==> src/rtl/status_pkg.sv <==
// status_pkg: shared definitions for the serial status reporter.
//   - ASCII constants used to build the report line
//   - message length and character-index width
//   - UART byte FSM state encoding
//   - snapshot record and binary-to-BCD / ASCII digit helpers
package status_pkg;

  localparam logic [7:0] CH_S  = 8'h53;
  localparam logic [7:0] CH_F  = 8'h46;
  localparam logic [7:0] CH_A  = 8'h41;
  localparam logic [7:0] CH_P  = 8'h50;
  localparam logic [7:0] CH_SP = 8'h20;
  localparam logic [7:0] CH_CR = 8'h0D;
  localparam logic [7:0] CH_LF = 8'h0A;
  localparam logic [7:0] CH_0  = 8'h30;

  localparam int unsigned MSG_LEN = 21;
  localparam int unsigned IDX_W   = 5;

  // ST_NEXT takes zero cycles: the inter-character decision is made on the
  // STOP exit edge, so the byte FSM never actually rests in it.
  typedef enum logic [2:0] {
    ST_IDLE,
    ST_START,
    ST_DATA,
    ST_STOP,
    ST_NEXT
  } tx_state_e;

  typedef struct packed {
    logic [4:0]  state;
    logic [11:0] freq;
    logic [7:0]  amp;
    logic [7:0]  phase;
  } snap_t;

  // Double-dabble: 12-bit binary to four packed BCD digits.
  function automatic logic [15:0] bin_to_bcd(input logic [11:0] bin);
    logic [27:0] sr;
    sr = {16'b0, bin};
    for (int unsigned i = 0; i < 12; i++) begin
      for (int unsigned d = 0; d < 4; d++) begin
        if (sr[12 + 4*d +: 4] >= 4'd5) begin
          sr[12 + 4*d +: 4] = sr[12 + 4*d +: 4] + 4'd3;
        end
      end
      sr = sr << 1;
    end
    return sr[27:12];
  endfunction

  // ASCII character of decimal digit 'pos' (0 = ones) of value v.
  function automatic logic [7:0] ascii_digit(input logic [11:0] v,
                                             input logic [1:0]  pos);
    logic [15:0] bcd;
    logic [3:0]  d;
    bcd = bin_to_bcd(v);
    case (pos)
      2'd0:    d = bcd[3:0];
      2'd1:    d = bcd[7:4];
      2'd2:    d = bcd[11:8];
      default: d = bcd[15:12];
    endcase
    return CH_0 + {4'b0, d};
  endfunction

endpackage

==> src/rtl/status_tx_uart.sv <==
// uart_tx_byte: 8N1 serial transmitter for one byte, LSB first.
//   clk    in  system clock
//   rst_n  in  synchronous active-low reset
//   start  in  load data and begin a start bit (accepted in IDLE, or on the
//              final STOP cycle for gapless back-to-back bytes)
//   data   in  byte to send, sampled when start is accepted
//   tx     out serial line, registered, idles high
//   done   out high during the final cycle of the STOP bit
module uart_tx_byte
  import status_pkg::*;
#(
  parameter int unsigned CLKS_PER_BIT = 434
) (
  input  logic       clk,
  input  logic       rst_n,
  input  logic       start,
  input  logic [7:0] data,
  output logic       tx,
  output logic       done
);

  localparam int unsigned CNT_W = (CLKS_PER_BIT > 1) ? $clog2(CLKS_PER_BIT) : 1;
  localparam logic [CNT_W-1:0] CNT_LAST = CNT_W'(CLKS_PER_BIT - 1);

  tx_state_e        state;
  logic [CNT_W-1:0] cnt;
  logic [7:0]       shreg;
  logic [2:0]       bit_idx;
  logic             bit_end;

  assign bit_end = (cnt == CNT_LAST);
  assign done    = (state == ST_STOP) && bit_end;

  always_ff @(posedge clk) begin
    if (!rst_n) begin
      state   <= ST_IDLE;
      tx      <= 1'b1;
      cnt     <= '0;
      shreg   <= '0;
      bit_idx <= '0;
    end else begin
      case (state)
        ST_IDLE: begin
          tx <= 1'b1;
          if (start) begin
            state <= ST_START;
            tx    <= 1'b0;
            cnt   <= '0;
            shreg <= data;
          end
        end

        ST_START: begin
          if (bit_end) begin
            cnt     <= '0;
            state   <= ST_DATA;
            tx      <= shreg[0];
            shreg   <= {1'b0, shreg[7:1]};
            bit_idx <= '0;
          end else begin
            cnt <= cnt + CNT_W'(1);
          end
        end

        ST_DATA: begin
          if (bit_end) begin
            cnt <= '0;
            if (bit_idx == 3'd7) begin
              state <= ST_STOP;
              tx    <= 1'b1;
            end else begin
              tx      <= shreg[0];
              shreg   <= {1'b0, shreg[7:1]};
              bit_idx <= bit_idx + 3'd1;
            end
          end else begin
            cnt <= cnt + CNT_W'(1);
          end
        end

        ST_STOP: begin
          if (bit_end) begin
            cnt <= '0;
            // Exit edge of STOP doubles as the zero-length NEXT decision.
            if (start) begin
              state <= ST_START;
              tx    <= 1'b0;
              shreg <= data;
            end else begin
              state <= ST_IDLE;
              tx    <= 1'b1;
            end
          end else begin
            cnt <= cnt + CNT_W'(1);
          end
        end

        default: begin
          state <= ST_IDLE;
          tx    <= 1'b1;
          cnt   <= '0;
        end
      endcase
    end
  end

endmodule

==> src/rtl/status_tx.sv <==
// status_tx: on a report request, snapshots the waveform state inputs and
// sends "Sdd Fdddd Addd Pddd\r\n" (21 chars) as 8N1 serial on tx.
//   clk          in  system clock
//   rst_n        in  synchronous active-low reset
//   report       in  report request, sampled every cycle
//   state        in  5-bit waveform state
//   state_freq   in  12-bit frequency value
//   state_amp    in  8-bit amplitude value
//   state_phase  in  8-bit phase value
//   tx           out UART serial out, idles high
//   busy         out high while a frame is in flight
module status_tx
  import status_pkg::*;
#(
  parameter int unsigned CLK_FREQ = 50000000,
  parameter int unsigned BAUD     = 115200
) (
  input  logic        clk,
  input  logic        rst_n,
  input  logic        report,
  input  logic [4:0]  state,
  input  logic [11:0] state_freq,
  input  logic [7:0]  state_amp,
  input  logic [7:0]  state_phase,
  output logic        tx,
  output logic        busy
);

  localparam int unsigned CLKS_PER_BIT = CLK_FREQ / BAUD;
  localparam logic [IDX_W-1:0] LAST_IDX = IDX_W'(MSG_LEN - 1);

  snap_t            snap;
  logic             pending;
  logic [IDX_W-1:0] index;
  logic [IDX_W-1:0] char_idx;
  logic [7:0]       char_data;
  logic             byte_start;
  logic             byte_done;

  // Start a character either from idle (first char, always 'S', so the
  // not-yet-loaded snapshot is irrelevant) or on the last STOP cycle of the
  // previous character for a gapless hand-off.
  always_comb begin
    byte_start = 1'b0;
    char_idx   = '0;
    if (busy) begin
      byte_start = byte_done && (index != LAST_IDX);
      char_idx   = index + IDX_W'(1);
    end else begin
      byte_start = report || pending;
    end
  end

  always_comb begin
    char_data = CH_SP;
    case (char_idx)
      5'd0:    char_data = CH_S;
      5'd1:    char_data = ascii_digit({7'b0, snap.state}, 2'd1);
      5'd2:    char_data = ascii_digit({7'b0, snap.state}, 2'd0);
      5'd3:    char_data = CH_SP;
      5'd4:    char_data = CH_F;
      5'd5:    char_data = ascii_digit(snap.freq, 2'd3);
      5'd6:    char_data = ascii_digit(snap.freq, 2'd2);
      5'd7:    char_data = ascii_digit(snap.freq, 2'd1);
      5'd8:    char_data = ascii_digit(snap.freq, 2'd0);
      5'd9:    char_data = CH_SP;
      5'd10:   char_data = CH_A;
      5'd11:   char_data = ascii_digit({4'b0, snap.amp}, 2'd2);
      5'd12:   char_data = ascii_digit({4'b0, snap.amp}, 2'd1);
      5'd13:   char_data = ascii_digit({4'b0, snap.amp}, 2'd0);
      5'd14:   char_data = CH_SP;
      5'd15:   char_data = CH_P;
      5'd16:   char_data = ascii_digit({4'b0, snap.phase}, 2'd2);
      5'd17:   char_data = ascii_digit({4'b0, snap.phase}, 2'd1);
      5'd18:   char_data = ascii_digit({4'b0, snap.phase}, 2'd0);
      5'd19:   char_data = CH_CR;
      5'd20:   char_data = CH_LF;
      default: char_data = CH_SP;
    endcase
  end

  // A request arriving while busy (including on the completion edge) is held
  // in pending; it then starts a new frame after one idle cycle.
  always_ff @(posedge clk) begin
    if (!rst_n) begin
      busy    <= 1'b0;
      pending <= 1'b0;
      index   <= '0;
      snap    <= '0;
    end else if (!busy) begin
      if (report || pending) begin
        snap    <= '{state: state, freq: state_freq,
                     amp: state_amp, phase: state_phase};
        index   <= '0;
        busy    <= 1'b1;
        pending <= 1'b0;
      end
    end else begin
      if (report) begin
        pending <= 1'b1;
      end
      if (byte_done) begin
        if (index == LAST_IDX) begin
          busy  <= 1'b0;
          index <= '0;
        end else begin
          index <= index + IDX_W'(1);
        end
      end
    end
  end

  uart_tx_byte #(
    .CLKS_PER_BIT(CLKS_PER_BIT)
  ) u_uart (
    .clk   (clk),
    .rst_n (rst_n),
    .start (byte_start),
    .data  (char_data),
    .tx    (tx),
    .done  (byte_done)
  );

endmodule

==> config.mk <==
export PLATFORM = asap7
export DESIGN_NAME = status_tx
export DESIGN_NICKNAME = d
export VERILOG_FILES = /design/src/rtl/status_pkg.sv /design/src/rtl/status_tx_uart.sv /design/src/rtl/status_tx.sv
export SDC_FILE = /design/constraint.sdc
export NUM_CORES = 1
export LEC_CHECK = 0
export BUFFER_PORTS_ARGS = -buffer_cell BUFx2_ASAP7_75t_R
export CAP_MARGIN = 20
export CORE_MARGIN = 2.5
export CORE_UTILIZATION = 45
export CORNER = BC
export CTS_CLUSTER_DIAMETER = 30
export DETAILED_ROUTE_END_ITERATION = 10
export GPL_TIMING_DRIVEN = 0
export HOLD_SLACK_MARGIN = 12.0
export PLACE_DENSITY = 0.6
export SYNTH_ARGS = -nofsm -noshare
export SYNTH_HDL_FRONTEND = slang
export SYNTH_HIERARCHICAL = 1
export SYNTH_MINIMUM_KEEP_SIZE = 0
export SYNTH_SLANG_ARGS = --single-unit
==> constraint.sdc <==
# times in ps, capacitances in fF
create_clock -name clk -period 760 [get_ports clk]
set_clock_uncertainty 10 [all_clocks]
set_input_delay 38 -clock clk [delete_from_list [all_inputs] [get_ports clk]]
set_output_delay 38 -clock clk [all_outputs]
set_load 1 [all_outputs]
# After elaboration in Yosys (flattened, before gate mapping)
# Index checks and enable logic that the tools add are counted.
[totals]
reg_bits = 64
inputBits = 36
out_inout_bits = 2
word_cells = 1098
[op_classes]
addsub = 257
order_cmp = 242
eq_ne = 32
muxes = 538
bitwise_logic = 1
n_reduce_logical = 16
[ops]
columns = ["op", "n"]
rows = [
  ["2-to-1 mux 4 bit", 258],
  ["greater-or-equal comparator 4 x 3 -> 1 bit, second input constant", 241],
  ["2-to-1 mux 3 bit", 248],
  ["adder 4 x 2 -> 4 bit, second input constant", 124],
  ["adder 3 x 2 -> 3 bit, second input constant", 117],
  ["one-hot mux 8 bit (18 select lines)", 1],
  ["adder 6 x 4 -> 7 bit, first input constant", 12],
  ["2-to-1 mux 8 bit", 5],
  ["one-hot mux 8 bit (4 select lines)", 1],
  ["== test 5 x 4 -> 1 bit, second input constant", 6],
  ["== test 5 bit, second input constant", 6],
  ["2-to-1 mux 5 bit", 5],
  ["== test 5 x 3 -> 1 bit, second input constant", 4],
  ["2-to-1 mux 9 bit", 2],
  ["one-hot mux 9 bit (2 select lines)", 1],
  ["2-to-1 mux 1 bit", 14],
  ["one-hot mux 3 bit (4 select lines)", 1],
  ["inequality test 2 x 1 -> 1 bit, second input constant", 5],
  ["AND reduction 5 bit", 2],
  ["adder 9 x 1 -> 9 bit, second input constant", 1],
  ["== test 9 bit, second input constant", 1],
  ["== test 3 x 2 -> 1 bit, second input constant", 2],
  ["inequality test 2 bit, second input constant", 3],
  ["one-hot mux 3 bit (2 select lines)", 1],
  ["21 further kinds", 25],
]

# Logic depth before layout (Yosys ltp)
# Gate-level depths: netlist of the first run.
[depth]
depth_word = 39
ltp_mapped = 21
ltp_nobuf = 17

# Modules after synthesis
# Netlist of the first run, hierarchy kept.
[by_module_without_submodules]
columns = ["module", "instances", "cells_per_inst", "area_per_inst_um2", "seq_area_each_um2"]
rows = [
  ["status_tx", 1, 774, 85.118, 11.664],
  ["uart_tx_byte", 1, 162, 20.164, 6.707],
]

# Worst setup path before layout of the first run
# Ideal clock, no wire load.
[synth_timing]
kind = "reg-to-reg"
from = "register snap[26] in the netlist's numbering"
to = "register u_uart.shreg[3]"
setup_ps = 12.9
arrival_time_ps = 427.6
t_required_ps = 737.1
setup_slack_ps = 309.4
stages_incl_launch_ff = 20
n_path_buf = 2
period_less_slack_ps = 450.6
path_cell_list = "DFFHQNx1 BUFx4f OR3x1 AOI21x1 OR2x2 AOI221x1 AO31x2 AO31x2 BUFx6f OA211x2 AOI211x1 AND3x4 XNOR2x1 AOI211x1 OR5x1 OR3x1 NAND2x1 OA21x2 AND4x2 AOI211x1"
[synth_via]
elab_chain_len = 35
elab_cells_between_ends = 352
cone_classes = "90 x add/sub; 86 x order compare; 176 x mux"
[synth_rtl]
columns = ["element", "line_no", "text"]
rows = [
  ["start: declaration", "status_tx.sv:32", "snap_t snap;"],
  ["start signal: assignment", "status_tx.sv:92", "snap <= '{state: state, freq: state_freq,"],
  ["adder 4 x 2 -> 4 bit (tied with other cells)", "status_pkg.sv:44", "sr[12 + 4*d +: 4] = sr[12 + 4*d +: 4] + 4'd3;"],
  ["2-to-1 mux 4 bit / 2-to-1 mux 3 bit (equally long branches)", "status_pkg.sv:43", "if (sr[12 + 4*d +: 4] >= 4'd5) begin"],
  ["2-to-1 mux 4 bit / 2-to-1 mux 3 bit (equally long branches)", "status_tx.sv:56", "case (char_idx)"],
  ["adder 4 x 2 -> 4 bit (tied with other cells)", "status_pkg.sv:44", ""],
  ["2-to-1 mux 4 bit / 2-to-1 mux 3 bit (equally long branches)", "status_pkg.sv:43", ""],
  ["2-to-1 mux 4 bit / 2-to-1 mux 3 bit (equally long branches)", "status_tx.sv:56", ""],
  ["adder 4 x 2 -> 4 bit (tied with other cells)", "status_pkg.sv:44", ""],
  ["2-to-1 mux 4 bit / 2-to-1 mux 3 bit (equally long branches)", "status_pkg.sv:43", ""],
  ["[... 20 more ...]", "n/a", ""],
  ["2-to-1 mux 4 bit / 2-to-1 mux 3 bit (equally long branches)", "status_pkg.sv:43", ""],
  ["2-to-1 mux 4 bit / 2-to-1 mux 3 bit (equally long branches)", "status_tx.sv:56", ""],
  ["adder 6 x 4 -> 7 bit", "status_pkg.sv:64", "return CH_0 + {4'b0, d};"],
  ["one-hot mux 8 bit (18 select lines) *", "status_tx.sv:56", ""],
  ["net char_data[3]", "status_tx.sv:36", "logic [7:0] char_data;"],
  ["2-to-1 mux 8 bit *", "status_tx_uart.sv:45, status_tx_uart.sv:85", ""],
  ["2-to-1 mux 8 bit", "status_tx_uart.sv:82", "if (bit_end) begin"],
  ["one-hot mux 8 bit (4 select lines) *", "status_tx_uart.sv:42", "case (state)"],
  ["end signal: assignment", "status_tx_uart.sv:49", "shreg <= data;"],
  ["end signal: assignment", "status_tx_uart.sv:58", "shreg <= {1'b0, shreg[7:1]};"],
  ["end signal: assignment", "status_tx_uart.sv:88", "shreg <= data;"],
  ["end: declaration", "status_tx_uart.sv:27", "logic [7:0] shreg;"],
]
# The timed path passes the listed nets; every way through them passes the cells marked *. The select of a mux whose other input is x is not followed.
# A chain may end at the register's enable or synchronous reset.

# Worst setup path after layout of the first run
# Ends and elaborated chain as after synthesis.

==> results of run 1 <==
## cell families (layout without fill, tap and decap cells)
logic type	Yosys count	in the layout	synth area share [%]
flip-flops	63	63	17.4
AO/OA/AOI/OAI	315	315	35.4
buffers and inverters	141	262	8.50
XOR/XNOR	25	25	3.84
other	1	1	0.0415
adder cells (fa/ha/maj)	6	6	0.748
AND/OR/NAND/NOR	385	385	34.1
## cell type report
class,instances,area (um2)
timing repair buffer,105,7.65
fill,1273,107
sequential,63,18.4
tie,1,0.0437
clock buffer,13,2.35
buffer,71,5.82
clock inverter,3,0.277
multi-input combinational,731,77.9
tap,110,3.21
inverter,70,3.13
## power by group through the flow
stage	logic, mW	registers, mW	clock network [mW]
2_1_floorplan	0.338	0.153	0
3_3_place_gp	0.374	0.155	0
3_5_place_dp	0.375	0.155	0
4_1_cts	0.383	0.150	0.145
5_1_grt	0.400	0.151	0.148
6_report	0.385	0.150	0.143
## metrics by stage
step | area, um2 | utilization [%]
floorplan | 105 | -
global placement | 111 | 49.2
detailed placement | 111 | 49.2
CTS | 119 | 52.5
global route | 119 | 52.5
finish | 119 | 52.5
## metal layers
metal | vias to the layer above | global-route usage [%]
M7 | - | 0
M6 | 0 | 0
M5 | 0 | 1.39
M4 | 41 | 1.97
M3 | 444 | 14.2
M2 | 4945 | 17.7
M1 | 3655 | -
## flip-flops by register name, indices dropped and copies added, names as in the netlist
signal	count
u_uart/tx	1
snap	33
busy	1
pending	1
u_uart/state	2
index	5
u_uart/bit_idx	3
u_uart/cnt	9
u_uart/shreg	8
## how the worst min path moves through the flow
stage / from / to / slack (ps)
2_1_floorplan: u_uart/bit_idx[2] / u_uart/bit_idx[2] / 25
3_3_place_gp: u_uart/bit_idx[2] / u_uart/bit_idx[2] / 26
3_5_place_dp: u_uart/bit_idx[2] / u_uart/bit_idx[2] / 26
4_1_cts: state_amp[3] / snap[11] / 18
5_1_grt: state_freq[11] / snap[27] / 17
6_report: state_freq[11] / snap[27] / 19
## cell usage after synthesis, drive strengths merged
cell,count
NOR3,3
OA211,55
AOI21,27
NAND3,7
OA222,1
TIELO,1
AO211,3
AND4,33
AO22,10
AND2,66
AO33,2
OAI22,2
AOI22,2
XNOR2,20
AO32,25
NAND2,89
OR2,16
OA31,5
DFFHQN,63
AO21,75
BUF,71
OR5,5
MAJ,6
OA21,48
AO222,1
OA22,4
OR3,40
AO31,4
AND3,58
OR4,19
XOR2,5
NOR2,47
AO221,20
AND5,2
INV,70
AOI221,2
AOI211,11
OAI21,17
OA33,1
## worst min-delay path, delay by kind of cell
| family | cells | cell delay, ps |
|---|---|---|
| buffers and inverters | 3 | 34 |
| AO/OA/AOI/OAI | 1 | 21 |
==> flow_summary.yaml, run 1 <==
clock_network:
  clk_pin_slew_worst_paths_ps: 21
  cts_root_buffer: "BUFx4"
  cts_setup_buffers: 0
  clk-insertion-delay-late_ps: 50
  hold_buffers: 68
  cts.sinks: 63
  cts_tree: "done"
  htreeDepth: 3
  cts_resized: 0
  cts_buffers: 9
  clockBufferDepth: 2
yosys:
  syn-cell-area_um2: 105
  ys_types: 53
  synth.top_cell.area_share_pct: 17.4
  yosys-top-cells-area: "DFFHQNx1 17%, NAND2x1 7.3%, OA211x2 6.1%, AO21x1 6.0%, AND2x2 5.5%"
  yosysWarningCount: 33
  yosysTopAreaCell: "DFFHQNx1"
  ys_seq_area_share_pct: 17.4
  syn_avg_cell_area_um2: 0.112
  syn_inst: 936
  synth_fp_nets: 972
  synth_seq_cells: 63
floorplanning:
  row_count: 55
  dieWidth_um: 20.3
  core-area_um2: 226
  die-area_um2: 412
  start_util_pct: 46.6
  die_height_um: 20.3
  ios: 38
grt:
  overflow: 0
  first_global_vias: 8020
  grt_start_max_net_pins: 13
  grtUsageTotal_pct: 7.29
  grt_first_pass_wirelength_um: 4010
setup_path:
  slowest_delay_ps: 55
  crit_family: "simple AND/OR/NAND/NOR gates"
  crit_arrival_ps: 518
  r2r-end: "u_uart/shreg[3]"
  crit_cells: 19
  critPathLaunchType: "register"
  rrSetupSlack_ps: 276
  cp.required_ps: 794
  criticalPathCategory: "reg2reg"
  critPathCaptureType: "register"
  ff2ff_path_depth: 19
  slowest_stage: "DFFHQNx1"
  cp_cell_sequence: "BUFx4f -> OR3x1 -> AOI21x1 -> OR2x2 -> AOI221x1 -> NAND2x1 -> AO31x2 -> BUFx6f -> OR4x1 -> AND4x1 -> AND3x4 -> XNOR2x1 -> AOI211x1 -> OR5x1 -> OR3x1 -> NAND2x1 -> OA21x2 -> AND4x2 -> AOI211x1"
  crit-reg2reg-launch: "snap[26]"
  cp_max_fo: 10
  endpoint: "u_uart/shreg[3]"
  path_buf_inv: 2
  crit_start: "snap[26]"
finish:
  fin_cells: 1167
  mostFrequentLayoutCell: "BUFx2"
  syn_to_final_growth_pct: 12.8
  num_antenna_cells: 0
  layout-drive-gt1-share_pct: 42.3
  final_nets: 1088
  final_cell_mix: "162 x BUFx2, 88 x NAND2x1, 72 x AO21x1"
hold_path:
  min_path_cells: 4
  holdCritPathClass: "in2reg"
route:
  avgRoutedWirePerCell_um: 2.20
  wl_m4_um: 226
  drtIter0Drc: 220
  drt_pass1_iterations: 4
  dr.max_layer_used: "M5"
  drtAntennaViolNets: 0
  via_count: 9085
  post_drt_via_cell_ratio: 7.78
  wirelength_m2_um: 1080
  route.m3.wl_um: 1210
  wl_um: 2570
  drc: 0
timing:
  finalHoldViolations: 0
  setup_slack_ps: 276
  final_max_slew_viol_count: 0
  holdWs_ps: 19.4
  setup_viol: 0
  period_minus_slack_ps: 484
  fin_setup_tns_ps: 0
  timing.final.crit_share_pct: 63.7
  rsz0062_at_grt: "no"
  fmax_mhz: 2070
  worstMarginPinSlew_ps: 80.9
  max_slew_margin_pct: 74.7
power_and_ir_drop:
  power.density_nw_per_um2: 5710
  max-vdd-ir-drop_mv: 2.55
  combPwrFrac_pct: 56.7
  power_frac_clock_pct: 21.1
  finalPower_mw: 0.678
  netSwitchingFraction_pct: 40.1
  p_seq_share_pct: 22.1
  leakagePower_nw: 78.9
  p_switching_mw: 0.272
  p_int_mw: 0.406
placed_design:
  io_buffers: 37
  dp_hpwl_um: 1880
  place.gp.congestion: 0.558
  dp_cells: 1083
  post-place-ws_ps: 280
flow_run:
  drv_cap: 0
status:
  status: "finished clean"
(Power assumes the default switching activity.)
==> run 2, diff against run 1 <==
Settings changed: ABC_AREA from default to 1, PLACE_DENSITY 0.6 to 0.62.
Clock period 760 ps to 400 ps, I/O delays scaled along.
==> run 2 against run 1 <==
Effect of this change: the flow now finishes with violations (negative setup slack); utilization grew 5.5 points; critical path depth is 14 higher; critical path type unchanged; first-iteration DRC count fell by 70%; total power grew to 3.6 times the previous value; combinational power grew to 4.9 times the previous value; critical endpoint is now u_uart/shreg[2]; sequential power increased by 88%; fmax down 14%; final cell count up 1.5%; clock power rose by 91%.
==> flow_summary.yaml, run 2 <==
status:
  status: "finished, violations left"
  violations: "negative setup slack"
clock_network:
  cts_root_buffer: "BUFx4"
  clockBufferDepth: 2
  cts.sinks: 63
  clk-insertion-delay-late_ps: 49
  htreeDepth: 3
  cts_buffers: 9
  clk_pin_slew_worst_paths_ps: 18
  cts_tree: "done"
grt:
  grt_start_max_net_pins: 13
  overflow: 0
  grt_first_pass_wirelength_um: 3290
  first_global_vias: 7287
  grtUsageTotal_pct: 6.37
finish:
  num_antenna_cells: 0
  largest_reg_flops: 33
  final_cell_mix: "187 x BUFx2, 131 x INVx1, 97 x NAND2x1"
  layout-drive-gt1-share_pct: 42.8
  regMostFlops: "snap"
  final_nets: 1111
  fin_util_pct: 58.0
  mostFrequentLayoutCell: "BUFx2"
  syn_to_final_growth_pct: 25.3
  fillers: 1137
  biggestRegsByFlops: "snap (33), u_uart/cnt (9), u_uart/shreg (8)"
  multi_input_area_um2: 66.2
  seq_area_um2: 18.4
timing:
  period_minus_slack_ps: 560
  final_max_slew_viol_count: 0
  timing.final.crit_share_pct: 140
  holdWs_ps: 14.2
  finalHoldViolations: 0
  setup_slack_ps: -160
  setup_viol: 4
  worstMarginPinSlew_ps: 62.9
  rsz0062_at_grt: "yes"
  fmax_mhz: 1780
  max_slew_margin_pct: 80.4
setup_path:
  crit-reg2reg-launch: "snap[27]"
  crit_arrival_ps: 588
  cp_max_fo: 5
  slowest_stage: "DFFHQNx2"
  slowest_delay_ps: 54
  crit_start: "snap[27]"
  critPathCaptureType: "register"
  cp_common_cell: "OAI21x1"
  r2r-end: "u_uart/shreg[2]"
  ff2ff_path_depth: 33
  rrSetupSlack_ps: -160
  endpoint: "u_uart/shreg[2]"
  cp.required_ps: 427
  critPathLaunchType: "register"
  criticalPathCategory: "reg2reg"
route:
  via_count: 7602
  drt_pass1_iterations: 4
  drc: 0
  drtAntennaViolNets: 0
  avgRoutedWirePerCell_um: 1.67
  drtIter0Drc: 65
  post_drt_via_cell_ratio: 6.42
  wl_um: 1970
placed_design:
  dp_hpwl_um: 1420
  io_buffers: 36
  place.gp.congestion: 0.570
power_and_ir_drop:
  p_switching_mw: 1.16
  p_seq_share_pct: 11.5
  power_frac_clock_pct: 11.1
  finalPower_mw: 2.45
  power.density_nw_per_um2: 20900
  leakagePower_nw: 75.9
  combPwrFrac_pct: 77.3
  p_int_mw: 1.29
  max-vdd-ir-drop_mv: 10.0
  netSwitchingFraction_pct: 47.4
yosys:
  yosys-top-cells-area: "DFFHQNx1 20%, NAND2x1 9.1%, OA21x2 9.1%, OAI21x1 7.9%, INVx1 6.4%"
  syn_inst: 842
  ys.flop_type: "DFFHQNx1"
  syn_avg_cell_area_um2: 0.111
  synthTopCellsByCount: "137 x INVx1, 97 x NAND2x1, 83 x OA21x2"
  syn-cell-area_um2: 93.4
  yosysMostFrequentCell: "INVx1"
  ys_seq_area_share_pct: 19.7
  yosysWarningCount: 33
  synth.top_cell.area_share_pct: 19.7
  synth_seq_cells: 63
  synth_fp_nets: 878
  ys_types: 43
  yosysTopAreaCell: "DFFHQNx1"
  async_reset_ff_share_pct: 0
floorplanning:
  die_height_um: 19.4
  die-area_um2: 377
  core-area_um2: 202
  ios: 38
  start_util_pct: 46.3
  row_count: 52
  dieWidth_um: 19.4
hold_path:
  holdCritPathClass: "in2reg"
flow_run:
  drv_cap: 0
-- run 2: cell types whose count changed after synthesis, moves of 22 or more --
| cell | previous run | this run |
|---|---|---|
| OR3x1 | 40 | 1 |
| AND3x1 | 57 | 18 |
| OA21x2 | 48 | 83 |
| AND2x2 | 66 | 38 |
| BUFx2 | 57 | 18 |
| AO21x1 | 72 | 45 |
| INVx1 | 67 | 137 |
| NOR2x1 | 46 | 68 |
| OA211x2 | 55 | 10 |
| OAI21x1 | 17 | 63 |
-- run 2: repair_timing --
item	4_1_cts	5_1_grt
setup buffers	41	12
endpoints found under the setup margin	4	4
hold buffers	133	0
hold endpoints to repair	49	0
resized for setup	6	4
pin swaps	46	29
-- run 2: cell families after synthesis --
family / share of synthesized area, %
compound gates: 33.8
simple gates: 31.2
flops: 19.7
buf+inv: 9.55
other cells: 0.0468
xor+xnor: 5.76
-- run 2: layer usage --
metal | vias to the layer above | track usage (%) | routed length, um
M5 | 0 | 1.51 | 55
M6 | 0 | 0 | 0
M1 | 3246 | - | -
M7 | - | 0 | 0
M3 | 243 | 13.7 | 1020
M4 | 43 | 1.94 | 137
M2 | 4070 | 13.5 | 765
-- run 2: final cells by class --
cell class / count / share of cell area, %
Buffer: 24 / 1.87
Clock buffer: 14 / 2.03
Clock inverter: 2 / 0.374
Inverter: 147 / 5.83
Multi-Input combinational cell: 607 / 56.5
Sequential cell: 63 / 15.7
Tap cell: 104 / 2.59
Tie cell: 1 / 0.0374
Timing Repair Buffer: 222 / 15.0
-- run 2: stage by stage --
step | instances | cell area (um2) | setup TNS, ps | setup slack, ps
after floorplan | 842 | 93.4 | -616 | -156
after global placement | 982 | 99.1 | -745 | -189
after detailed placement | 982 | 99.1 | -760 | -193
after CTS | 1172 | 116 | -648 | -164
after global routing | 1184 | 117 | -727 | -183
final | 1184 | 117 | -637 | -160
-- run 2: worst min-delay path by stage --
stage	startpoint	to	cells after the start
2_1_floorplan	state_amp[3]	snap[11]	1
3_3_place_gp	u_uart/bit_idx[2]	u_uart/bit_idx[2]	1
3_5_place_dp	u_uart/bit_idx[2]	u_uart/bit_idx[2]	1
4_1_cts	state_freq[0]	snap[16]	5
5_1_grt	state_freq[0]	snap[16]	5
6_report	state_freq[0]	snap[16]	5
-- run 2: critical path: cells and delay by family (launching register included) --
kind	cells	cell delay [ps]
AO/OA/AOI/OAI	16	212
AND/OR/NAND/NOR	11	151
buffers and inverters	4	59
XOR/XNOR	2	56
flip-flops	1	54
-- run 2: power by group through the flow --
stage	sequential, mW	combinational [mW]	clock (mW)
detailed placement	0.291	1.52	0
global placement	0.291	1.51	0
global route	0.283	1.98	0.283
finish	0.282	1.89	0.273
floorplan	0.289	1.41	0
CTS	0.282	1.85	0.274
==> run 3, diff against run 2 <==
Settings changed: GPL_ROUTABILITY_DRIVEN from default to 0, REMOVE_ABC_BUFFERS from default to 1.
==> run 3 against run 2 <==
Effect of this change: the run still ends with negative setup slack unresolved; utilization is 1.4 points lower; setup slack worse by 0.58 ps; hold slack better by 1.6 ps; register-to-register slack hardly changed; sequential cell count stayed put; routed wire length is 12% lower; clock-buffer cell count stayed put; critical path type unchanged.
==> flow_summary.yaml, run 3 (synthesis gave the netlist of run 2 again) <==
status:
  status: "finished, violations left"
  violations: "negative setup slack"
timing:
  rsz0062_at_grt: "yes"
  setup_slack_ps: -161
  period_minus_slack_ps: 561
  worstMarginPinSlew_ps: 158
  setup_viol: 4
  holdWs_ps: 15.8
  final_max_slew_viol_count: 0
  max_slew_margin_pct: 50.7
  fin_setup_tns_ps: -635
  timing.final.crit_share_pct: 140
  finalHoldViolations: 0
  fmax_mhz: 1780
power_and_ir_drop:
  power.density_nw_per_um2: 20900
  leakagePower_nw: 73.1
  finalPower_mw: 2.39
  max-vdd-ir-drop_mv: 11.3
clock_network:
  clk-insertion-delay-late_ps: 48
  htreeDepth: 3
  clockBufferDepth: 2
  cts.sinks: 63
  cts_root_buffer: "BUFx4"
  cts_tree: "done"
  cts_buffers: 9
  clk_pin_slew_worst_paths_ps: 18
finish:
  num_antenna_cells: 0
  final_nets: 1080
  largest_reg_flops: 33
  regMostFlops: "snap"
  layout-drive-gt1-share_pct: 41.1
  biggestRegsByFlops: "snap (33), u_uart/cnt (9), u_uart/shreg (8)"
  final_cell_mix: "165 x BUFx2, 132 x INVx1, 97 x NAND2x1"
  mostFrequentLayoutCell: "BUFx2"
  fin_cells: 1153
  syn_to_final_growth_pct: 22.3
route:
  wl_m4_um: 118
  post_drt_via_cell_ratio: 6.27
  wl_um: 1730
  drtAntennaViolNets: 0
  drtIter0Drc: 179
  via_count: 7234
  drt_pass1_iterations: 4
  drc: 0
  avgRoutedWirePerCell_um: 1.50
  route.m3.wl_um: 839
  wirelength_m2_um: 731
floorplanning:
  die_height_um: 19.4
  row_count: 52
  dieWidth_um: 19.4
  core-area_um2: 202
  die-area_um2: 377
  ios: 38
  start_util_pct: 46.3
setup_path:
  cp.required_ps: 425
  slowest_delay_ps: 53
  critPathCaptureType: "register"
  crit_arrival_ps: 586
  cp_max_fo: 4
  criticalPathCategory: "reg2reg"
  slowest_stage: "DFFHQNx2"
  critPathLaunchType: "register"
placed_design:
  dp_hpwl_um: 1260
  dp_cells: 959
  post-place-ws_ps: -199
  io_buffers: 37
flow_run:
  drv_cap: 0
grt:
  first_global_vias: 6792
  grtUsageTotal_pct: 5.70
  overflow: 0
  grt_first_pass_wirelength_um: 2980
  grt_start_max_net_pins: 48
hold_path:
  holdCritPathClass: "in2reg"
-- run 3: changes by cell type in the layout (fill, tap and decap cells not counted) --
cell / change
DFFHQNx1: -1
INVx1: +1
AO21x1: +1
BUFx6f: -9
INVx2: -1
BUFx2: -22
NAND3x2: +1
NAND3x1: -1
DFFHQNx2: +1
AO21x2: -1
-- run 3: repair_timing --
| action | 4_1_cts | 5_1_grt |
|---|---|---|
| gates resized for setup | 9 | 2 |
| hold endpoints to repair | 34 | 0 |
| pin swaps | 23 | 10 |
| setup endpoints to repair | 4 | 4 |
| gates cloned | 0 | 0 |
| hold buffers | 128 | 0 |
| setup buffers | 40 | 9 |
-- run 3: final timing paths --
path / start / end / slack, ps / cells after the start
worst min-delay path: rst_n / u_uart/tx / 16 / 2
worst max-delay path: snap[27] / u_uart/shreg[1] / -161 / 34
worst max register to register: snap[27] / u_uart/shreg[1] / -161 / 34
worst min register to register: u_uart/bit_idx[2] / u_uart/bit_idx[2] / 26 / 1
-- run 3: per-layer routing --
| metal | share of wire (%) | track usage, % | vias to the layer above |
|---|---|---|---|
| M6 | 0 | 0 | 0 |
| M4 | 6.8 | 1.91 | 25 |
| M7 | 0 | 0 | - |
| M3 | 48 | 11.5 | 207 |
| M2 | 42 | 12.7 | 3822 |
| M1 | - | - | 3180 |
| M5 | 2.4 | 1.42 | 0 |
-- run 3: worst max-delay path, delay by kind of cell, from the launching register on --
family | cells | cell delay, ps
DFF | 1 | 53
AOI/OAI and AO/OA | 13 | 180
xor gates and xnor gates | 1 | 24
and+or+nand+nor | 13 | 182
buffers and inverters | 7 | 93
-- run 3: layout make-up --
class,instances,area [um2]
Multi-Input combinational cell,607,66.3
Sequential cell,63,18.4
Timing Repair Buffer,215,16.9
Fill cell,1099,87.4
Inverter,147,6.81
Clock inverter,2,0.437
Tap cell,104,3.03
Tie cell,1,0.0437
Clock buffer,14,2.38
-- run 3: metrics by stage --
step           instance area, um2  utilization [%]
4_1_cts                       113             56.0
3_3_place_gp                 97.0             48.1
3_5_place_dp                 97.0             48.1
5_1_grt                       114             56.7
6_report                      114             56.7
2_1_floorplan                91.2                -
-- run 3: power by group --
part	internal, mW	switching [mW]
combinational	0.828	1.01
sequential	0.264	0.0205
clock	0.164	0.107
